`src/rtl/bytes_bits_stream_if.sv`:
```
// Byte/bit stream handshake bundle: one input beat channel and one output beat channel.
// master drives beats into the block and consumes its output; slave is the block itself.
interface bytes_bits_stream_if;
    logic       in_valid;
    logic       in_ready;
    logic [7:0] in_data;
    logic       out_valid;
    logic       out_ready;
    logic [7:0] out_data;

    modport master (
        output in_valid, in_data, out_ready,
        input  in_ready, out_valid, out_data
    );

    modport slave (
        input  in_valid, in_data, out_ready,
        output in_ready, out_valid, out_data
    );
endinterface

```
`src/rtl/bytes_bits_stream.sv`:
```
// Frame-based serializer (mode 0: bytes to LANES-bit beats) and deserializer (mode 1: beats to bytes).
// state | meaning
// IDLE  | waiting for start, no beats accepted
// RUN   | moving beats; holding register shared by both directions
// DONE  | frame complete, done pulse for one cycle
module bytes_bits_stream #(
    parameter int BYTE_COUNT = 256,
    parameter int LANES      = 1
) (
    input  logic                              clk,
    input  logic                              rst,
    input  logic                              start,
    input  logic                              mode,
    input  logic                              abort,
    bytes_bits_stream_if.slave                stream,
    output logic                              busy,
    output logic                              done,
    output logic [$clog2(BYTE_COUNT+1)-1:0]   byte_cnt
);
    localparam int              CW        = $clog2(BYTE_COUNT + 1);
    localparam int              BEATS     = 8 / LANES;
    localparam logic [7:0]      LANE_MASK = 8'((1 << LANES) - 1);
    localparam logic [3:0]      BEAT_LAST = 4'(BEATS - 1);
    localparam logic [CW-1:0]   CNT_LAST  = CW'(BYTE_COUNT - 1);

    typedef enum logic [1:0] {IDLE, RUN, DONE} state_t;

    state_t     state, state_nx;
    logic       mode_q;
    logic       full;
    logic [7:0] shreg;
    logic [3:0] beats_left;
    logic       in_ready_c;
    logic       in_fire, out_fire, byte_fire, last_byte;
    logic [7:0] packed_nx;

    assign in_fire   = stream.in_valid & in_ready_c;
    assign out_fire  = full & stream.out_ready;
    assign byte_fire = out_fire & (mode_q | (beats_left == 4'd0));
    assign last_byte = byte_fire & (byte_cnt == CNT_LAST);

    // Mode 1 fills from the top so the first beat lands at the LSB after BEATS shifts.
    assign packed_nx = (shreg >> LANES) | ((stream.in_data & LANE_MASK) << (8 - LANES));

    assign stream.in_ready  = in_ready_c;
    assign stream.out_valid = full;
    assign stream.out_data  = mode_q ? shreg : (shreg & LANE_MASK);
    assign busy             = (state != IDLE);
    assign done             = (state == DONE);

    always_ff @(posedge clk or posedge rst) begin
        if (rst) state <= IDLE;
        else     state <= state_nx;
    end

    always_comb begin
        state_nx   = state;
        in_ready_c = 1'b0;
        case (state)
            IDLE: if (start) state_nx = RUN;
            RUN: begin
                in_ready_c = ~full;
                if (abort)          state_nx = IDLE;
                else if (last_byte) state_nx = DONE;
            end
            DONE:    state_nx = IDLE;
            default: state_nx = IDLE;
        endcase
    end

    always_ff @(posedge clk or posedge rst) begin
        if (rst) begin
            mode_q     <= 1'b0;
            full       <= 1'b0;
            shreg      <= 8'h00;
            beats_left <= 4'd0;
            byte_cnt   <= '0;
        end else if (state == IDLE && start) begin
            mode_q     <= mode;
            full       <= 1'b0;
            shreg      <= 8'h00;
            beats_left <= BEAT_LAST;
            byte_cnt   <= '0;
        end else if (state == RUN && abort) begin
            full       <= 1'b0;
            shreg      <= 8'h00;
            beats_left <= BEAT_LAST;
        end else if (state == RUN) begin
            if (in_fire) begin
                if (!mode_q) begin
                    shreg      <= stream.in_data;
                    full       <= 1'b1;
                    beats_left <= BEAT_LAST;
                end else begin
                    shreg <= packed_nx;
                    if (beats_left == 4'd0) begin
                        full       <= 1'b1;
                        beats_left <= BEAT_LAST;
                    end else begin
                        beats_left <= beats_left - 4'd1;
                    end
                end
            end
            if (out_fire) begin
                if (!mode_q) begin
                    shreg <= shreg >> LANES;
                    if (beats_left == 4'd0) full <= 1'b0;
                    else                    beats_left <= beats_left - 4'd1;
                end else begin
                    full <= 1'b0;
                end
            end
            if (byte_fire) byte_cnt <= byte_cnt + CW'(1);
        end
    end
endmodule

```
`src/flat_wrapper.sv`:
```
// flat-port wrapper written by rule: the top's interface ports become plain ports
module bytes_bits_stream_flat 
#(
    parameter int BYTE_COUNT = 256,
    parameter int LANES      = 1
)
  (clk, rst, start, mode, abort, busy, done, byte_cnt, stream_in_valid, stream_in_data, stream_out_ready, stream_in_ready, stream_out_valid, stream_out_data);
  bytes_bits_stream_if stream_i ();
  input  logic clk;
  input  logic rst;
  input  logic start;
  input  logic mode;
  input  logic abort;
  output logic busy;
  output logic done;
  output logic [$clog2(BYTE_COUNT+1)-1:0] byte_cnt;
  input wire logic [$bits(stream_i.in_valid)-1:0] stream_in_valid;
  input wire logic [$bits(stream_i.in_data)-1:0] stream_in_data;
  input wire logic [$bits(stream_i.out_ready)-1:0] stream_out_ready;
  output wire logic [$bits(stream_i.in_ready)-1:0] stream_in_ready;
  output wire logic [$bits(stream_i.out_valid)-1:0] stream_out_valid;
  output wire logic [$bits(stream_i.out_data)-1:0] stream_out_data;
  assign stream_i.in_valid = stream_in_valid;
  assign stream_i.in_data = stream_in_data;
  assign stream_i.out_ready = stream_out_ready;
  assign stream_in_ready = stream_i.in_ready;
  assign stream_out_valid = stream_i.out_valid;
  assign stream_out_data = stream_i.out_data;
  bytes_bits_stream #(.BYTE_COUNT(BYTE_COUNT), .LANES(LANES)) u_core (.clk(clk), .rst(rst), .start(start), .mode(mode), .abort(abort), .stream(stream_i), .busy(busy), .done(done), .byte_cnt(byte_cnt));
endmodule
```
`config.mk`:
```
export PLATFORM = ihp-sg13g2
export DESIGN_NAME = bytes_bits_stream_flat
export DESIGN_NICKNAME = d
export VERILOG_FILES = /design/src/rtl/bytes_bits_stream_if.sv /design/src/rtl/bytes_bits_stream.sv /design/src/flat_wrapper.sv
export SDC_FILE = /design/constraint.sdc
export NUM_CORES = 1
export LEC_CHECK = 0
export ABC_AREA = 1
export BUFFER_PORTS_ARGS = -buffer_cell sg13g2_buf_2
export CORE_UTILIZATION = 55
export CTS_BUF_LIST = sg13g2_buf_2
export DETAILED_ROUTE_END_ITERATION = 10
export PLACE_DENSITY_LB_ADDON = 0.08
export SETUP_SLACK_MARGIN = 0.1
export SYNTH_ARGS = -nofsm -noshare
export SYNTH_HDL_FRONTEND = slang
export SYNTH_SLANG_ARGS = --single-unit
export TNS_END_PERCENT = 30
```
`constraint.sdc`:
```
create_clock -name clk -period 1.2 [get_ports clk]
set_clock_uncertainty 0.1 [all_clocks]
set_input_delay 0.12 -clock clk [delete_from_list [all_inputs] [get_ports clk]]
set_output_delay 0.12 -clock clk [all_outputs]
set_load 0.02 [all_outputs]
```
`ihp-sg13g2_excerpts/config.mk`:
```
# From ihp-sg13g2/config.mk (excerpt)
# The design's config.mk overrides what is set with ?=.
export DONT_USE_CELLS += \
sg13g2_lgcp_1 \
sg13g2_sighold \
sg13g2_slgcp_1 \
sg13g2_dfrbp_2
export CORE_MARGIN ?= 17.5
export PLACE_DENSITY ?= 0.65
export MIN_ROUTING_LAYER    ?= Metal2
export MAX_ROUTING_LAYER    ?= Metal5
```
`ihp-sg13g2_excerpts/tech.lef`:
```
# From ihp-sg13g2/lef/sg13g2_tech.lef (excerpt)
LAYER Metal1
  TYPE ROUTING ;
  DIRECTION HORIZONTAL ;
  PITCH 0.42 ;
  WIDTH 0.16 ;
END Metal1
LAYER Metal2
  TYPE ROUTING ;
  DIRECTION VERTICAL ;
  PITCH 0.48 ;
  WIDTH 0.20 ;
END Metal2
LAYER Metal3
  TYPE ROUTING ;
  DIRECTION HORIZONTAL ;
  PITCH 0.42 ;
  WIDTH 0.20 ;
END Metal3
LAYER Metal4
  TYPE ROUTING ;
  DIRECTION VERTICAL ;
  PITCH 0.48 ;
  WIDTH 0.20 ;
END Metal4
LAYER Metal5
  TYPE ROUTING ;
  DIRECTION HORIZONTAL ;
  PITCH 0.42 ;
  WIDTH 0.20 ;
END Metal5
# From ihp-sg13g2/lef/sg13g2_stdcell.lef (excerpt)
SITE CoreSite
  CLASS CORE ;
  SIZE 0.48 BY 3.78 ;
END CoreSite
```
`ihp-sg13g2_excerpts/setRC.tcl`:
```
# From ihp-sg13g2/setRC.tcl (excerpt)
# Resistance in kohm and capacitance in pF, per um of wire. Final timing uses extracted values instead.
set_layer_rc -layer Metal2 -resistance 2.53519E-03 -capacitance 1.69121E-04
set_layer_rc -layer Metal3 -resistance 1.54329E-03 -capacitance 1.82832E-04
set_layer_rc -layer Metal4 -resistance 6.31424E-04 -capacitance 1.66454E-04
set_layer_rc -layer Metal5 -resistance 6.84051E-04 -capacitance 8.57431E-05
set_wire_rc -signal -resistance 2.07259E-03 -capacitance 1.73072E-04
set_wire_rc -clock -resistance 2.48603E-03 -capacitance 1.44812E-04
```
`ihp-sg13g2_excerpts/cells.lib`:
```
/* Excerpt of the cell library that the flow read, with its values unchanged. It holds, for a
   selection of cell families, the type with the most total area after synthesis. Some cells of the
   worst setup path after synthesis are included. Delay tables are given for some arcs of that path,
   cut to the rows and columns near its slews and loads. The other tables are samples, cut to their
   first index points. Other cells, attributes and tables are omitted. */
/* ihp-sg13g2/lib/sg13g2_stdcell_typ_1p20V_25C.lib */
library (sg13g2_stdcell_typ_1p20V_25C) {
  delay_model : table_lookup;
  capacitive_load_unit (1,pf);
  leakage_power_unit : "1pW";
  time_unit : "1ns";
  voltage_unit : "1V";
  nom_temperature : 25;
  nom_voltage : 1.2;
  operating_conditions (sg13g2_stdcell_typ_1p20V_25C) {
    process : 1;
    temperature : 25;
    voltage : 1.2;
  }
  lu_table_template (TIMING_DELAY_7x7ds1) {
    variable_1 : input_net_transition;
    variable_2 : total_output_net_capacitance;
  }
  power_lut_template (passive_POWER_7x1ds1) {
    variable_1 : input_transition_time;
  }
  cell (sg13g2_a21oi_1) {
    area : 9.072;
    cell_leakage_power : 114.477;
    pin (Y) {
      direction : "output";
      function : "!((A1*A2)+B1)";
      max_capacitance : 0.3;
    }
    pin (A1) {
      direction : "input";
      capacitance : 0.00301392;
    }
    pin (A2) {
      direction : "input";
      capacitance : 0.00304949;
    }
    pin (B1) {
      direction : "input";
      capacitance : 0.00287829;
    }
  }
  cell (sg13g2_dfrbpq_1) {
    area : 48.9888;
    cell_leakage_power : 510.516;
    pin (Q) {
      direction : "output";
      function : "IQ";
      max_capacitance : 0.3;
      timing () {
        related_pin : "CLK";
        timing_sense : non_unate;
        timing_type : rising_edge;
        cell_fall (TIMING_DELAY_7x7ds1) {
          index_1 ("0.0186, 0.0966");
          index_2 ("0.001, 0.0234");
          values ( \
            "0.154285, 0.209118", \
            "0.191894, 0.246853" \
          );
        }
      }
    }
    pin (CLK) {
      direction : "input";
      capacitance : 0.00276968;
      internal_power () {
        rise_power (passive_POWER_7x1ds1) {
          index_1 ("0.0186, 0.0966, 0.174");
          values ( \
            "0.0110468, 0.0106605, 0.0106869" \
          );
        }
      }
    }
    pin (D) {
      direction : "input";
      capacitance : 0.00141962;
    }
    pin (RESET_B) {
      direction : "input";
      capacitance : 0.00508666;
    }
    ff (IQ,IQN) {
      clear : "RESET_B'";
      clocked_on : "CLK";
      next_state : "D";
    }
  }
  cell (sg13g2_inv_1) {
    area : 5.4432;
    cell_leakage_power : 63.0032;
    pin (Y) {
      direction : "output";
      function : "!(A)";
      max_capacitance : 0.3;
    }
    pin (A) {
      direction : "input";
      capacitance : 0.00286745;
    }
  }
  cell (sg13g2_inv_4) {
    area : 10.8864;
    pin (Y) {
      direction : "output";
      function : "!(A)";
      max_capacitance : 1.2;
      timing () {
        related_pin : "A";
        timing_sense : negative_unate;
        timing_type : combinational;
        cell_rise (TIMING_DELAY_7x7ds1) {
          index_1 ("0.0186, 0.0966");
          index_2 ("0.001, 0.0936");
          values ( \
            "0.01671, 0.0844096", \
            "0.031066, 0.126824" \
          );
        }
      }
    }
    pin (A) {
      direction : "input";
      capacitance : 0.0112211;
    }
  }
  cell (sg13g2_nand2_1) {
    area : 7.2576;
    cell_leakage_power : 81.2456;
    pin (Y) {
      direction : "output";
      function : "!(A*B)";
      max_capacitance : 0.3;
      timing () {
        related_pin : "A";
        timing_sense : negative_unate;
        timing_type : combinational;
        cell_rise (TIMING_DELAY_7x7ds1) {
          index_1 ("0.0966, 0.174");
          index_2 ("0.001, 0.0234");
          values ( \
            "0.0437056, 0.129513", \
            "0.0541793, 0.163308" \
          );
        }
      }
    }
    pin (A) {
      direction : "input";
      capacitance : 0.00288593;
    }
    pin (B) {
      direction : "input";
      capacitance : 0.00297812;
    }
  }
  cell (sg13g2_nand2_2) {
    area : 10.8864;
    pin (Y) {
      direction : "output";
      function : "!(A*B)";
      max_capacitance : 0.6;
      timing () {
        related_pin : "A";
        timing_sense : negative_unate;
        timing_type : combinational;
        cell_fall (TIMING_DELAY_7x7ds1) {
          index_1 ("0.0186, 0.0966, 0.174, 0.3294, 0.6408");
          index_2 ("0.001, 0.0468");
          values ( \
            "0.027759, 0.128487", \
            "0.0486642, 0.169885", \
            "0.0604594, 0.205843", \
            "0.0763355, 0.262417", \
            "0.099341, 0.346731" \
          );
        }
      }
    }
    pin (A) {
      direction : "input";
      capacitance : 0.00559162;
    }
    pin (B) {
      direction : "input";
      capacitance : 0.00571313;
    }
  }
  cell (sg13g2_nor2_1) {
    area : 7.2576;
    pin (Y) {
      direction : "output";
      function : "!(A+B)";
      max_capacitance : 0.3;
      timing () {
        related_pin : "B";
        timing_sense : negative_unate;
        timing_type : combinational;
        cell_rise (TIMING_DELAY_7x7ds1) {
          index_1 ("0.0186, 0.0966");
          index_2 ("0.001, 0.0234, 0.039");
          values ( \
            "0.0354437, 0.167884, 0.257977", \
            "0.0583183, 0.203188, 0.293381" \
          );
        }
      }
    }
    pin (A) {
      direction : "input";
      capacitance : 0.00304068;
    }
    pin (B) {
      direction : "input";
      capacitance : 0.00291906;
    }
  }
  cell (sg13g2_nor3_1) {
    area : 9.072;
    pin (Y) {
      direction : "output";
      function : "!(A+B+C)";
      max_capacitance : 0.3;
      timing () {
        related_pin : "C";
        timing_sense : negative_unate;
        timing_type : combinational;
        cell_fall (TIMING_DELAY_7x7ds1) {
          index_1 ("0.0186, 0.0966");
          index_2 ("0.001, 0.0234");
          values ( \
            "0.0238641, 0.073307", \
            "0.0474234, 0.119443" \
          );
        }
      }
    }
    pin (A) {
      direction : "input";
      capacitance : 0.00301098;
    }
    pin (B) {
      direction : "input";
      capacitance : 0.00302226;
    }
    pin (C) {
      direction : "input";
      capacitance : 0.00289876;
    }
  }
}
```
Use of the excerpt's cells after synthesis

Instances and area:

| cell                          | number | area (um2) |
|---|---|---|
| dfrbpq_1                      | 25     | 1224.7 |
| nand2_1                       | 45     | 326.6 |
| inv_1                         | 35     | 190.5 |
| a21oi_1                       | 18     | 163.3 |
| nor2_1                        | 16     | 116.1 |
| nand2_2                       | 7      | 76.2 |
| nor3_1                        | 4      | 36.3 |
| inv_4                         | 1      | 10.9 |
| types not in the excerpt (13) | 62     | 593.0 |
| total                         | 213    | 2737.6 |

Worst setup path after synthesis, arc by arc

Ideal clock, no wire load.

Path kind: reg2reg
Clock arrival at the launching flip-flop: 0.0000 ns

Arcs:

| cell     | arc      | transitions  | input transition (ns) | fanout | output load (pF) | arc delay (ns) | arrival at the output (ns) |
|---|---|---|---|---|---|---|---|
| dfrbpq_1 | CLK to Q | rise to fall | 0.0000                | 1      | 0.0110           | 0.1698         | 0.1698 |
| inv_4    | A to Y   | fall to rise | 0.0432                | 4      | 0.0149           | 0.0327         | 0.2026 |
| nand2_2  | A to Y   | rise to fall | 0.0271                | 4      | 0.0114           | 0.0534         | 0.2559 |
| nor2_1   | B to Y   | fall to rise | 0.0492                | 2      | 0.0257           | 0.1949         | 0.4508 |
| nand2_2  | A to Y   | rise to fall | 0.2272                | 10     | 0.0312           | 0.1710         | 0.6218 |
| nand2_1  | A to Y   | fall to rise | 0.1355                | 3      | 0.0119           | 0.0966         | 0.7184 |
| nand2_2  | A to Y   | rise to fall | 0.0784                | 8      | 0.0242           | 0.1027         | 0.8211 |
| nor2_1   | B to Y   | fall to rise | 0.0898                | 1      | 0.0030           | 0.0690         | 0.8900 |
| nor3_1   | C to Y   | rise to fall | 0.0573                | 1      | 0.0014           | 0.0367         | 0.9268 |

Arrival time: 0.9268 ns
Data required time: 0.9806 ns
Path slack: 0.0539 ns

==> flow_summary.ini <==
[routing]
route.detailed.drc = 0
ant_nets = 0
via_count = 1721
first_pass_iters = 4
vias_per_cell = 5.93
drt_iter0_markers = 94
wirelength_um = 6300
wl_per_cell_um = 21.7

[logic_synthesis]
syn_nets = 228
yosys-top-cells-area = dfrbpq_1 45%, nand2_1 12%, inv_1 7.0%, nand3_1 6.3%, a21oi_1 6.0%
synth.ff_latch_count = 25
yosysSeqAreaShare_pct = 44.7
synth_area_um2 = 2740
synth.most_common_cell = nand2_1
synthCells = 213
synth_top_area_share_pct = 44.7
ys.flop_type = dfrbpq_1
yosysWarnings = 1
synth_common_cells = 45 x nand2_1, 35 x inv_1, 25 x dfrbpq_1
ys_types = 21
syn_area_per_cell_um2 = 12.9
yosys.area.top_type = dfrbpq_1

[setup_path]
path_max_fanout = 4
end_kind = flop
r2r_start = u_core.beats_left[0]
critical_path_arrival_ns = 1.11
worst-setup-path-type = reg -> reg
start_kind = flop
crit_required_ns = 1.20
startpoint = u_core.beats_left[0]

[grt]
grt_first_pass_wirelength_um = 9530
grt.total_usage_pct = 7.72
grt_antenna_before_repair = 0
grt-ovfl-total = 0
grt_pass1_vias = 1582
grt_max_degree = 9

[clock_tree]
cts_tree = done
clock-sinks = 25
clkSlewWorstSetupHoldPaths_ns = 0.08
clk_latency_ns = 0.21
cts_root_buf = buf_2
htreeDepth = 2
clockBufferDepth = 2
cts_buffers = 5

[placed_design]
dpl-instance-area_um2 = 3170
portBuffers = 35
post-dp-hpwl_um = 4580
gp_congestion = 0.468

[floorplan]
dieHeight_um = 106
die_area_um2 = 11100
start_util_pct = 57.4
ios = 36
die_w_um = 106
row_count = 18
core_um2 = 4770
n_tap_cell = 0

[finish]
nNetsFinal = 304
area.sequential_um2 = 1240
fillers = 238
drive_above_1_share_pct = 29.3
area_delta_synth_final_pct = 27.8
multi_input_area_um2 = 1300
antennaDiodeCount = 0
stdcell_area_um2 = 3500

[timing]
fin_setup_tns_ns = 0
rsz0062_at_grt = yes
hold_viol_final = 0
final_max_slew_viol_count = 0
fmax_ghz = 0.901
worst_pin_slew_ns = 0.264
maxSlewHeadroom_pct = 89.5
setup_viol = 0
finalCriticalPeriod_ns = 1.11
fin_crit_sh_pct = 92.5
drv_fanout = 0

[pwr]
power_density_nw_per_um2 = 602
p_total_uw = 2100
vdd_drop_max_v = 0.00501
p_leak_uw = 0.0988

[outcome]
status = finished clean

[min_path]
hp-class = in -> async

[flow_run]
cap_violations = 0
-- logic make-up (layout without fill, tap and decap cells) --
family | count (synthesis) | after routing | synth area share [%]
buffers and inverters | 43 | 120 | 9.28
xor gates and xnor gates | 2 | 2 | 1.06
DFF | 25 | 25 | 44.7
and+or+nand+nor | 103 | 103 | 31.1
AOI/OAI and AO/OA | 40 | 40 | 13.8
-- worst max-delay path, cell delays in order (launching register included) --
cell	delay (ns)
dfrbpq_2	0.22
nor2_2	0.07
nand3_1	0.11
nand2_2	0.06
nand3_1	0.09
buf_2	0.12
buf_2	0.08
o21ai_1	0.10
a21oi_1	0.05
-- final timing paths --
path / endpoint / slack (ns) / cells past startpoint
worst max-delay path: u_core.byte_cnt[2] / 0.09 / 8
worst min register to register: u_core.beats_left[3] / 0.21 / 2
max in group asynchronous: u_core.shreg[2] / 0.60 / 3
worst min-delay path: u_core.byte_cnt[0] / 0.07 / 2
worst max register to register: u_core.byte_cnt[2] / 0.09 / 8
min in group clk: u_core.shreg[4] / 0.11 / 5
-- routing by layer --
| metal | wire, µm | global-route usage (%) | vias up |
|---|---|---|---|
| Metal2 | 3390 | 21.6 | 759 |
| Metal4 | 540 | 0.177 | 3 |
| Metal5 | 14 | 0 | - |
| Metal3 | 2360 | 10.6 | 106 |
| Metal1 | - | - | 853 |
-- registers in the layout (all words and copies together), names as in the netlist --
signal / count
u_core.mode_q: 1
u_core.byte_cnt: 9
u_core.stream.out_valid: 1
u_core.beats_left: 4
u_core.state: 2
u_core.shreg: 8
-- report_power, final --
part           internal [µW]  switching [µW]  total, µW
Clock                   91.4             182        273
Combinational            211             328        539
Sequential              1250            44.8       1290
Total                   1550             555       2100
-- cell type report --
cell class | instances | share of cell area [%]
multi-input cells | 145 | 37.2
flip-flops and latches | 25 | 35.5
repair buffers | 75 | 19.4
inverters | 37 | 6.12
clock buffers | 5 | 1.30
clock inverters | 3 | 0.467
-- cell usage in the layout, fill, tap and decap left out, types with 3 or more instances in the layout --
master	synthesis	layout
a22oi_1	9	9
nor2_1	16	13
nor2_2	3	6
o21ai_1	13	13
inv_1	35	35
nand3_1	19	19
nand2b_1	5	5
buf_2	1	44
dfrbpq_1	25	15
a21oi_1	18	17
buf_4	0	3
inv_2	1	4
dfrbpq_2	0	10
nor3_1	4	3
buf_1	5	30
nand2_2	7	12
nand2_1	45	40
-- per-stage QoR --
stage | hold WS (ns) | util [%] | std cells | worst slack [ns]
3_3_place_gp | 0.184 | 66.4 | 263 | 0.0124
6_report | 0.0732 | 73.4 | 290 | 0.0900
3_5_place_dp | 0.186 | 66.4 | 263 | 0.0287
4_1_cts | 0.0559 | 69.6 | 276 | 0.101
5_1_grt | 0.0774 | 73.4 | 290 | 0.00529
2_1_floorplan | 0.134 | - | 213 | 0.109
-- timing repair --
item                                    CTS  global route
setup buffers                             4            14
resized for setup                        11            23
hold buffers                              1             0
endpoints found under the setup margin   27            31
hold endpoints to repair                  1             0
pin swaps                                 3            10
(Power assumes the default switching activity.)
